[config.mk]
export PLATFORM = ihp-sg13g2
export DESIGN_NAME = fetch_unit_flat
export DESIGN_NICKNAME = d
export VERILOG_FILES = /design/src/rtl/fetch_if.sv /design/src/rtl/fetch_unit.sv /design/src/flat_wrapper.sv
export SDC_FILE = /design/constraint.sdc
export NUM_CORES = 1
export LEC_CHECK = 0
export CORE_ASPECT_RATIO = 1.2
export CORE_MARGIN = 24
export CORE_UTILIZATION = 60
export DETAILED_ROUTE_END_ITERATION = 8
export DONT_BUFFER_PORTS = 1
export HOLD_SLACK_MARGIN = 0.1
export PLACE_DENSITY = 0.87
export RECOVER_POWER = 50
export SYNTH_ARGS = -nofsm -noshare
export SYNTH_HDL_FRONTEND = slang
export SYNTH_SLANG_ARGS = --single-unit
[constraint.sdc]
create_clock -name clk -period 1.6 [get_ports clk]
set_clock_uncertainty 0.15 [all_clocks]
set_input_delay 0.16 -clock clk [delete_from_list [all_inputs] [get_ports clk]]
set_output_delay 0.16 -clock clk [all_outputs]
set_load 0.02 [all_outputs]
[src/rtl/fetch_if.sv]
// Fetch-stage bundle: ROM address/data, instruction register to decode, redirect and halt controls.
// The fetch unit drives the master side; the ROM, decode and branch logic sit on the slave side.
interface fetch_if #(
    parameter int ADDR_W  = 8,
    parameter int INSTR_W = 16
);
    logic [ADDR_W-1:0]  pc_out;
    logic [INSTR_W-1:0] rom_data;
    logic [INSTR_W-1:0] ir_out;
    logic [ADDR_W-1:0]  ir_pc;
    logic               ir_valid;
    logic               ir_ready;
    logic               redirect_valid;
    logic [ADDR_W-1:0]  redirect_addr;
    logic               halt_req;
    logic               halted;
    logic [15:0]        fetch_count;

    modport master (
        output pc_out, ir_out, ir_pc, ir_valid, halted, fetch_count,
        input  rom_data, ir_ready, redirect_valid, redirect_addr, halt_req
    );

    modport slave (
        input  pc_out, ir_out, ir_pc, ir_valid, halted, fetch_count,
        output rom_data, ir_ready, redirect_valid, redirect_addr, halt_req
    );
endinterface

[src/rtl/fetch_unit.sv]
// Instruction fetch: owns the PC, latches the ROM word into the IR, hands it to decode.
// Latency: first IR one edge after BOOT->RUN; redirect costs one bubble; 1 instr/cycle sustained.
// Backpressure: IR holds while ir_valid && !ir_ready; PC and counter freeze with it.
module fetch_unit #(
    parameter int                ADDR_W   = 8,
    parameter int                INSTR_W  = 16,
    parameter logic [ADDR_W-1:0] RESET_PC = '0
) (
    input  logic     clk,
    input  logic     rst_n,
    fetch_if.master  bus
);
    typedef enum logic [1:0] {
        BOOT   = 2'd0,
        RUN    = 2'd1,
        HALTED = 2'd2
    } state_t;

    state_t             state, state_nxt;
    logic               load, flush, drain;

    logic [ADDR_W-1:0]  pc_q;
    logic [INSTR_W-1:0] ir_q;
    logic [ADDR_W-1:0]  ir_pc_q;
    logic               ir_vld_q;
    logic               halted_q;
    logic [15:0]        cnt_q;

    always_ff @(posedge clk or negedge rst_n) begin
        if (!rst_n) state <= BOOT;
        else        state <= state_nxt;
    end

    // Redirect outranks everything, including a stalled IR and a pending halt.
    always_comb begin
        state_nxt = state;
        load      = 1'b0;
        flush     = 1'b0;
        drain     = 1'b0;
        if (bus.redirect_valid) begin
            state_nxt = RUN;
            flush     = 1'b1;
        end else begin
            unique case (state)
                BOOT:   state_nxt = bus.halt_req ? HALTED : RUN;
                RUN: begin
                    if (bus.halt_req) begin
                        state_nxt = HALTED;
                        drain     = ir_vld_q && bus.ir_ready;
                    end else if (!ir_vld_q || bus.ir_ready) begin
                        load      = 1'b1;
                    end
                end
                HALTED: drain = ir_vld_q && bus.ir_ready;
                default: state_nxt = BOOT;
            endcase
        end
    end

    always_ff @(posedge clk or negedge rst_n) begin
        if (!rst_n) begin
            pc_q     <= RESET_PC;
            ir_q     <= '0;
            ir_pc_q  <= '0;
            ir_vld_q <= 1'b0;
            halted_q <= 1'b0;
            cnt_q    <= '0;
        end else begin
            halted_q <= (state_nxt == HALTED);
            if (flush) begin
                pc_q     <= bus.redirect_addr;
                ir_vld_q <= 1'b0;
            end else if (load) begin
                ir_q     <= bus.rom_data;
                ir_pc_q  <= pc_q;
                ir_vld_q <= 1'b1;
                pc_q     <= pc_q + ADDR_W'(1);
                if (cnt_q != 16'hFFFF) cnt_q <= cnt_q + 16'd1;
            end else if (drain) begin
                ir_vld_q <= 1'b0;
            end
        end
    end

    assign bus.pc_out      = pc_q;
    assign bus.ir_out      = ir_q;
    assign bus.ir_pc       = ir_pc_q;
    assign bus.ir_valid    = ir_vld_q;
    assign bus.halted      = halted_q;
    assign bus.fetch_count = cnt_q;
endmodule

[src/flat_wrapper.sv]
// flat-port wrapper written by rule: the top's interface ports become plain ports
module fetch_unit_flat 
#(
    parameter int                ADDR_W   = 8,
    parameter int                INSTR_W  = 16,
    parameter logic [ADDR_W-1:0] RESET_PC = '0
)
  (clk, rst_n, bus_pc_out, bus_ir_out, bus_ir_pc, bus_ir_valid, bus_halted, bus_fetch_count, bus_rom_data, bus_ir_ready, bus_redirect_valid, bus_redirect_addr, bus_halt_req);
  fetch_if #(.ADDR_W(ADDR_W), .INSTR_W(INSTR_W)) bus_i ();
  input  logic clk;
  input  logic rst_n;
  output wire logic [$bits(bus_i.pc_out)-1:0] bus_pc_out;
  output wire logic [$bits(bus_i.ir_out)-1:0] bus_ir_out;
  output wire logic [$bits(bus_i.ir_pc)-1:0] bus_ir_pc;
  output wire logic [$bits(bus_i.ir_valid)-1:0] bus_ir_valid;
  output wire logic [$bits(bus_i.halted)-1:0] bus_halted;
  output wire logic [$bits(bus_i.fetch_count)-1:0] bus_fetch_count;
  input wire logic [$bits(bus_i.rom_data)-1:0] bus_rom_data;
  input wire logic [$bits(bus_i.ir_ready)-1:0] bus_ir_ready;
  input wire logic [$bits(bus_i.redirect_valid)-1:0] bus_redirect_valid;
  input wire logic [$bits(bus_i.redirect_addr)-1:0] bus_redirect_addr;
  input wire logic [$bits(bus_i.halt_req)-1:0] bus_halt_req;
  assign bus_pc_out = bus_i.pc_out;
  assign bus_ir_out = bus_i.ir_out;
  assign bus_ir_pc = bus_i.ir_pc;
  assign bus_ir_valid = bus_i.ir_valid;
  assign bus_halted = bus_i.halted;
  assign bus_fetch_count = bus_i.fetch_count;
  assign bus_i.rom_data = bus_rom_data;
  assign bus_i.ir_ready = bus_ir_ready;
  assign bus_i.redirect_valid = bus_redirect_valid;
  assign bus_i.redirect_addr = bus_redirect_addr;
  assign bus_i.halt_req = bus_halt_req;
  fetch_unit #(.ADDR_W(ADDR_W), .INSTR_W(INSTR_W), .RESET_PC(RESET_PC)) u_core (.clk(clk), .rst_n(rst_n), .bus(bus_i));
endmodule
[ihp-sg13g2_excerpts/config.mk]
# Some lines of ihp-sg13g2/config.mk
# A value set with ?= is a default, which the design's own settings replace.
export DONT_USE_CELLS += \
sg13g2_lgcp_1 \
sg13g2_sighold \
sg13g2_slgcp_1 \
sg13g2_dfrbp_2
export MIN_ROUTING_LAYER    ?= Metal2
export MAX_ROUTING_LAYER    ?= Metal5
[ihp-sg13g2_excerpts/tech.lef]
# Some lines of ihp-sg13g2/lef/sg13g2_tech.lef
LAYER Metal2
  TYPE ROUTING ;
  DIRECTION VERTICAL ;
  PITCH 0.48 ;
  WIDTH 0.20 ;
END Metal2
LAYER Metal3
  TYPE ROUTING ;
  DIRECTION HORIZONTAL ;
  PITCH 0.42 ;
  WIDTH 0.20 ;
END Metal3
LAYER Metal4
  TYPE ROUTING ;
  DIRECTION VERTICAL ;
  PITCH 0.48 ;
  WIDTH 0.20 ;
END Metal4
LAYER Metal5
  TYPE ROUTING ;
  DIRECTION HORIZONTAL ;
  PITCH 0.42 ;
  WIDTH 0.20 ;
END Metal5
# Some lines of ihp-sg13g2/lef/sg13g2_stdcell.lef
SITE CoreSite
  CLASS CORE ;
  SIZE 0.48 BY 3.78 ;
END CoreSite
[ihp-sg13g2_excerpts/setRC.tcl]
# Some lines of ihp-sg13g2/setRC.tcl
# kohm/um and pF/um, for estimates until the routed wires are extracted.
set_layer_rc -layer Metal2 -resistance 2.53519E-03 -capacitance 1.69121E-04
set_layer_rc -layer Metal3 -resistance 1.54329E-03 -capacitance 1.82832E-04
set_layer_rc -layer Metal4 -resistance 6.31424E-04 -capacitance 1.66454E-04
set_layer_rc -layer Metal5 -resistance 6.84051E-04 -capacitance 8.57431E-05
set_wire_rc -signal -resistance 2.07259E-03 -capacitance 1.73072E-04
set_wire_rc -clock -resistance 2.48603E-03 -capacitance 1.44812E-04
[ihp-sg13g2_excerpts/cells.lib]
/* Parts of the Liberty data used for synthesis and timing (excerpt, values as in the source). It
   holds, for a selection of cell families, the type with the most total area after synthesis. It
   also covers part of the worst setup path after layout. Some of that path's arcs have their delay
   table, in full. Other cells, attributes and tables are omitted. */
/* ihp-sg13g2/lib/sg13g2_stdcell_typ_1p20V_25C.lib */
library (sg13g2_stdcell_typ_1p20V_25C) {
  delay_model : table_lookup;
  capacitive_load_unit (1,pf);
  leakage_power_unit : "1pW";
  time_unit : "1ns";
  voltage_unit : "1V";
  input_threshold_pct_fall : 50;
  input_threshold_pct_rise : 50;
  nom_temperature : 25;
  nom_voltage : 1.2;
  output_threshold_pct_fall : 50;
  output_threshold_pct_rise : 50;
  slew_lower_threshold_pct_fall : 20;
  slew_lower_threshold_pct_rise : 20;
  slew_upper_threshold_pct_fall : 80;
  slew_upper_threshold_pct_rise : 80;
  operating_conditions (sg13g2_stdcell_typ_1p20V_25C) {
    process : 1;
    temperature : 25;
    voltage : 1.2;
  }
  lu_table_template (TIMING_DELAY_7x7ds1) {
    variable_1 : input_net_transition;
    variable_2 : total_output_net_capacitance;
  }
  cell (sg13g2_buf_8) {
    area : 23.5872;
    pin (X) {
      direction : "output";
      function : "A";
      timing () {
        related_pin : "A";
        timing_sense : positive_unate;
        timing_type : combinational;
        cell_rise (TIMING_DELAY_7x7ds1) {
          index_1 ("0.0186, 0.0966, 0.174, 0.3294, 0.6408, 1.263, 2.5074");
          index_2 ("0.001, 0.1872, 0.312, 0.5184, 0.864, 1.44, 2.4");
          values ( \
            "0.0558704, 0.128711, 0.172578, 0.244419, 0.365035, 0.565099, 0.898737", \
            "0.0936785, 0.167695, 0.211413, 0.283443, 0.403843, 0.604508, 0.938082", \
            "0.118276, 0.194256, 0.23788, 0.309986, 0.430223, 0.630608, 0.964049", \
            "0.153844, 0.234287, 0.277558, 0.348997, 0.468887, 0.668695, 1.00243", \
            "0.202884, 0.292883, 0.335451, 0.406911, 0.526009, 0.725633, 1.05896", \
            "0.269509, 0.377137, 0.419155, 0.489546, 0.608051, 0.806617, 1.13888", \
            "0.359444, 0.487487, 0.536873, 0.606497, 0.725066, 0.923544, 1.25452" \
          );
        }
      }
    }
    pin (A) {
      direction : "input";
      capacitance : 0.00856578;
      rise_capacitance : 0.00870885;
      fall_capacitance : 0.00842272;
    }
  }
  cell (sg13g2_dfrbpq_1) {
    area : 48.9888;
    cell_leakage_power : 510.516;
    pin (Q) {
      direction : "output";
      function : "IQ";
    }
    pin (CLK) {
      direction : "input";
      capacitance : 0.00276968;
      rise_capacitance : 0.00296935;
      fall_capacitance : 0.00253673;
    }
    pin (D) {
      direction : "input";
      capacitance : 0.00141962;
      rise_capacitance : 0.00140953;
      fall_capacitance : 0.00142972;
    }
    pin (RESET_B) {
      direction : "input";
      capacitance : 0.00508666;
      rise_capacitance : 0.00509659;
      fall_capacitance : 0.00507838;
    }
    ff (IQ,IQN) {
      clear : "RESET_B'";
      clocked_on : "CLK";
      next_state : "D";
    }
  }
  cell (sg13g2_mux2_1) {
    area : 18.144;
    cell_leakage_power : 246.339;
    pin (X) {
      direction : "output";
      function : "(!S*A0)+(S*A1)";
    }
    pin (A0) {
      direction : "input";
      capacitance : 0.00278055;
      rise_capacitance : 0.00282301;
      fall_capacitance : 0.00273808;
    }
    pin (A1) {
      direction : "input";
      capacitance : 0.00288461;
      rise_capacitance : 0.0029269;
      fall_capacitance : 0.00284232;
    }
    pin (S) {
      direction : "input";
      capacitance : 0.00505031;
      rise_capacitance : 0.00509659;
      fall_capacitance : 0.00500403;
    }
  }
  cell (sg13g2_nand2_1) {
    area : 7.2576;
    cell_leakage_power : 81.2456;
    pin (Y) {
      direction : "output";
      function : "!(A*B)";
    }
    pin (A) {
      direction : "input";
      capacitance : 0.00288593;
      rise_capacitance : 0.00292764;
      fall_capacitance : 0.00284422;
    }
    pin (B) {
      direction : "input";
      capacitance : 0.00297812;
      rise_capacitance : 0.00309603;
      fall_capacitance : 0.0028602;
    }
  }
  cell (sg13g2_o21ai_1) {
    area : 9.072;
    pin (Y) {
      direction : "output";
      function : "!((A1+A2)*B1)";
      timing () {
        related_pin : "A2";
        timing_sense : negative_unate;
        timing_type : combinational;
        cell_rise (TIMING_DELAY_7x7ds1) {
          index_1 ("0.0186, 0.0966, 0.174, 0.3294, 0.6408, 1.263, 2.5074");
          index_2 ("0.001, 0.0234, 0.039, 0.0648, 0.108, 0.18, 0.3");
          values ( \
            "0.0584838, 0.216364, 0.323736, 0.501108, 0.797254, 1.29094, 2.11355", \
            "0.0878974, 0.251992, 0.359716, 0.537206, 0.834034, 1.32767, 2.1505", \
            "0.108542, 0.286795, 0.394957, 0.572486, 0.869307, 1.3633, 2.186", \
            "0.138326, 0.351492, 0.466028, 0.646014, 0.942668, 1.43697, 2.25916", \
            "0.182284, 0.454787, 0.590403, 0.787454, 1.09313, 1.58775, 2.4096", \
            "0.246029, 0.602823, 0.773941, 1.01491, 1.36082, 1.8818, 2.7062", \
            "0.341258, 0.812032, 1.03885, 1.34698, 1.78162, 2.39048, 3.28783" \
          );
        }
      }
    }
    pin (A1) {
      direction : "input";
      capacitance : 0.00337155;
      rise_capacitance : 0.00346418;
      fall_capacitance : 0.00327892;
    }
    pin (A2) {
      direction : "input";
      capacitance : 0.0033406;
      rise_capacitance : 0.00352754;
      fall_capacitance : 0.00315366;
    }
    pin (B1) {
      direction : "input";
      capacitance : 0.00320963;
      rise_capacitance : 0.00329962;
      fall_capacitance : 0.00311964;
    }
  }
}
# Use of the excerpt's cells after synthesis
[synth_cells_by_type]
columns = ["lib_cell", "n", "area_um2"]
rows = [
  ["dfrbpq_1", 51, 2498.4],
  ["mux2_1", 27, 489.9],
  ["nand2_1", 26, 188.7],
  ["o21ai_1", 16, 145.2],
  ["buf_8", 1, 23.6],
  ["types not in the excerpt (26)", 99, 1003.2],
  ["total", 220, 4348.9],
]

# Cell delays on the worst setup path of the routed design
# With extracted wires. A load is pins plus wire; the timer also models wire resistance, so a delay can differ from the table's value at that load.
[layout_path_start]
path_kind = "register -> register"
launch_clock_arrival_ns = 0.2280
[layout_arcs]
columns = ["lib_cell", "pins", "edges", "wire_delay_in_ns", "in_slew_ns", "load_pF", "arc_delay_ns", "out_arrival_ns"]
rows = [
  ["dfrbpq_1", "CLK->Q", "rise->fall", 0.0000, 0.0465, 0.0067, 0.1816, 0.4096],
  ["or2_1", "B->X", "fall->fall", 0.0000, 0.0297, 0.0266, 0.1626, 0.5722],
  ["nor3_2", "B->Y", "fall->rise", 0.0003, 0.0940, 0.0149, 0.1520, 0.7245],
  ["buf_8", "A->X", "rise->rise", 0.0002, 0.1293, 0.0476, 0.1224, 0.8470],
  ["mux2_1", "S->X", "rise->fall", 0.0007, 0.0400, 0.0044, 0.1576, 1.0054],
  ["dlygate4sd3_1", "A->X", "fall->fall", 0.0000, 0.0395, 0.0073, 0.3925, 1.3979],
  ["o21ai_1", "A2->Y", "fall->rise", 0.0001, 0.0488, 0.0039, 0.0908, 1.4888],
]
[layout_capture]
arrival_time_ns = 1.4888
required_ns = 1.5493
path_slack_ns = 0.0605

==> reports/summary.json <==
{
  "sta": {
    "setup_tns_ns": 0,
    "min_period_ns": 1.54,
    "max_slew.worst_pin.slew_ns": 0.684,
    "peak_clock_frequency_supported_by_timing_ghz": 0.650,
    "number_of_endpoints_with_negative_hold_slack_in_the_final_report": 0,
    "fanout_violations": 1,
    "post-route-period-util_pct": 96.2,
    "maxSlewViolCount": 0,
    "slew_headroom_pct": 72.7,
    "setup_viol_count_final": 0
  },
  "synth": {
    "synth.avg_cell_area_sq_um": 19.8,
    "syn-instance-count": 220,
    "netlist_area_sq_mm": 0.00435,
    "primary_ff_master_synth": "dfrbpq_1",
    "yosys_synthesis_warning_count": 1,
    "synth.yosys.seq_area_share_pct": 57.4,
    "ys_seq_elements": 51,
    "mappedNetlistNets": 249,
    "post_synth_num_cell_types": 31
  },
  "setup_path": {
    "cp_max_fo": 8,
    "r2r.worst_path.cells": 6,
    "r2r-start": "u_core.bus.halted",
    "critPathRequiredTime_ns": 1.55,
    "reg2reg_slack_ns": 0.06,
    "worstSetupPathType": "flip-flop to flip-flop",
    "worstPathArrival_ns": 1.49,
    "critPathCaptureType": "flip-flop",
    "r2r_end": "u_core.bus.pc_out[1]",
    "start_kind": "flip-flop"
  },
  "route": {
    "postRouteWirelength_microns": 9320,
    "drc": 0,
    "post_drt_wl_per_cell_microns": 31.7,
    "routed_vias_inst": 6.31,
    "detailroute.via_count": 1856,
    "detail_route.first_pass.iterations": 4,
    "detail-route-antenna-nets": 0,
    "detail_route.iter0.violations": 122
  },
  "finish": {
    "seq_area_sq_mm": 0.00250,
    "area_growth_pct": 22.1,
    "total_area_of_multi_input_combinational_cells_sq_mm": 0.00168,
    "fillers": 279,
    "drive_gt1_share_pct": 7.14,
    "nNetsFinal": 320,
    "utilization_pct": 75.8,
    "antenna_cells_inserted": 0
  },
  "worst_hold_path": {
    "min-delay-start": "bus_redirect_valid",
    "min-delay-path-class": "input pin to flip-flop",
    "hold-path-endpoint": "u_core.bus.fetch_count[11]",
    "min_path_cells": 4
  },
  "floorplan": {
    "floorplan.io_pins": 79,
    "x_dimension_of_the_die_microns": 126,
    "floorplan.core_area_sq_mm": 0.00701,
    "initial_core_util_pct": 62.0,
    "die_h_microns": 141,
    "die-area_sq_mm": 0.0178,
    "rows": 24,
    "tap_count": 0
  },
  "cts": {
    "clk-insertion-delay-late_ns": 0.23,
    "max-clock-path-buffers": 2,
    "cts_root_buf": "buf_4",
    "tritoncts_num_sinks": 51,
    "clk_transition_reported_paths_ns": 0.05,
    "tritoncts_clock_tree": "done",
    "cts_max_level": 3,
    "tritoncts_buffers": 9
  },
  "power": {
    "vdd_drop_max_uv": 4450,
    "static-leakage-power_uw": 0.146,
    "power_density_of_the_placed_cells_mw_per_mm2": 608
  },
  "global_routing": {
    "wire_length_of_the_first_global_routing_pass_microns": 14000,
    "grt_use_total_pct": 7.33,
    "grt_antenna_before_repair": 0,
    "grt_overflow_total": 0,
    "vias_in_the_first_global_route": 1888,
    "grt_max_degree": 52
  },
  "place": {
    "gpl_congestion": 0.554,
    "place_hpwl_microns": 6470,
    "port-buffer-count": 0
  },
  "run_status": {
    "violations": "max-fanout violations",
    "status": "complete, but fails checks"
  },
  "flow_run": {
    "maxCapViolCount": 0
  }
}
-- power by group --
| group | total [uW] | internal, uW | switching, uW |
|---|---|---|---|
| Combinational | 441 | 220 | 221 |
| Clock | 497 | 217 | 280 |
| Sequential | 2290 | 2030 | 259 |
-- per-stage QoR --
| stage | hold slack, ns | power, uW | area [sq um] | std cells | worst slack [ns] |
|---|---|---|---|---|---|
| floorplan | 0.107 | 2520 | 4350 | 220 | 0.312 |
| global placement | 0.0789 | 2650 | 4440 | 236 | 0.262 |
| detailed placement | 0.0818 | 2660 | 4440 | 236 | 0.214 |
| CTS | -0.119 | 3210 | 5250 | 290 | 0.0355 |
| global route | 0.175 | 3370 | 5310 | 294 | -0.00464 |
| finish | 0.200 | 3230 | 5310 | 294 | 0.0605 |
-- registers in the layout (all words and copies together), names as in the netlist --
signal / cells
u_core.bus.fetch_count: 16
u_core.bus.halted: 1
u_core.bus.ir_out: 16
u_core.bus.ir_pc: 8
u_core.bus.ir_valid: 1
u_core.bus.pc_out: 8
u_core.state: 1
-- synth_stat cells (all sizes together), types with 3 or more instances --
| cell type | n | share of area, % |
|---|---|---|
| nor2 | 5 | 0.83 |
| a22oi | 5 | 1.2 |
| nor4 | 7 | 2.5 |
| nand2b | 5 | 1.2 |
| buf | 10 | 2.4 |
| and3 | 4 | 1.2 |
| nor2b | 3 | 0.63 |
| nand2 | 26 | 4.3 |
| nor3 | 5 | 1.2 |
| inv | 12 | 1.5 |
| mux2 | 27 | 11 |
| nand4 | 10 | 2.5 |
| and2 | 3 | 0.63 |
| dfrbpq | 51 | 57 |
| o21ai | 16 | 3.3 |
| nand3 | 7 | 1.5 |
| or3 | 3 | 0.88 |
| a21oi | 9 | 1.9 |
| xor2 | 3 | 1.0 |
-- repair_timing --
action	CTS	global route
hold buffers	40	2
setup endpoints to repair	0	6
setup buffers	0	2
endpoints found under the hold margin	81	51
resized for setup	0	6
-- logic make-up (layout without fill, tap and decap cells) --
kind of cell           count (synthesis)  after routing  synth area share, %
AND/OR/NAND/NOR                       84             84                 19.0
flip-flops                            51             51                 57.4
AO/OA/AOI/OAI                         31             31                 6.75
multiplexers                          27             27                 11.3
buffers and inverters                 22             96                 3.88
XOR/XNOR                               5              5                 1.67
-- how the worst max path moves through the flow --
stage                              start                         end  slack [ns]  cells past startpoint
2_1_floorplan          u_core.bus.halted  u_core.bus.fetch_count[14]        0.31                      6
3_3_place_gp                bus_halt_req        u_core.bus.pc_out[7]        0.26                      5
3_5_place_dp   u_core.bus.fetch_count[7]   u_core.bus.fetch_count[0]        0.21                      4
4_1_cts                u_core.bus.halted        u_core.bus.pc_out[6]        0.04                      6
5_1_grt                  u_core.state[0]        u_core.bus.pc_out[1]      -0.005                      6
6_report               u_core.bus.halted        u_core.bus.pc_out[1]        0.06                      6
-- cells in the final DEF (no fill, tap or decap), drive strengths merged --
| cell | netlist | final |
|---|---|---|
| dfrbpq | 51 | 51 |
| dlygate4sd3 | 0 | 41 |
| buf | 10 | 38 |
| mux2 | 27 | 27 |
| nand2 | 26 | 26 |
| inv | 12 | 17 |
| o21ai | 16 | 16 |
| nand4 | 10 | 10 |
| a21oi | 9 | 9 |
| nand3 | 7 | 7 |
| nor4 | 7 | 7 |
| a22oi | 5 | 5 |
| nor2 | 5 | 5 |
| nand2b | 5 | 5 |
| nor3 | 5 | 5 |
| and3 | 4 | 4 |
| nor2b | 3 | 3 |
| or3 | 3 | 3 |
| and2 | 3 | 3 |
| xor2 | 3 | 3 |
| or2 | 2 | 2 |
| nand3b | 2 | 2 |
| xnor2 | 2 | 2 |
| and4 | 1 | 1 |
| or4 | 1 | 1 |
| a21o | 1 | 1 |
-- critical path, cell delays in order, from the launching register on --
cell and delay (ns):
dfrbpq_1 0.18, or2_1 0.16, nor3_2 0.15, buf_8 0.12, mux2_1 0.16, dlygate4sd3_1 0.39, o21ai_1 0.09
-- final cells by class --
type | instances | area share, %
clock buffers | 9 | 2.46
clock inverters | 5 | 0.512
inverters | 12 | 1.23
multi-input cells | 147 | 31.7
flip-flops and latches | 51 | 47.1
repair buffers | 70 | 17.0
-- layer usage --
layer   global-route usage, %  vias up  routed length, microns
Metal5                      0        -                       0
Metal4                 0.0798        0                     216
Metal3                   10.5       50                    3780
Metal2                   19.9      846                    5330
Metal1                      -      960                       -
Power figures use the tool's default switching activity.
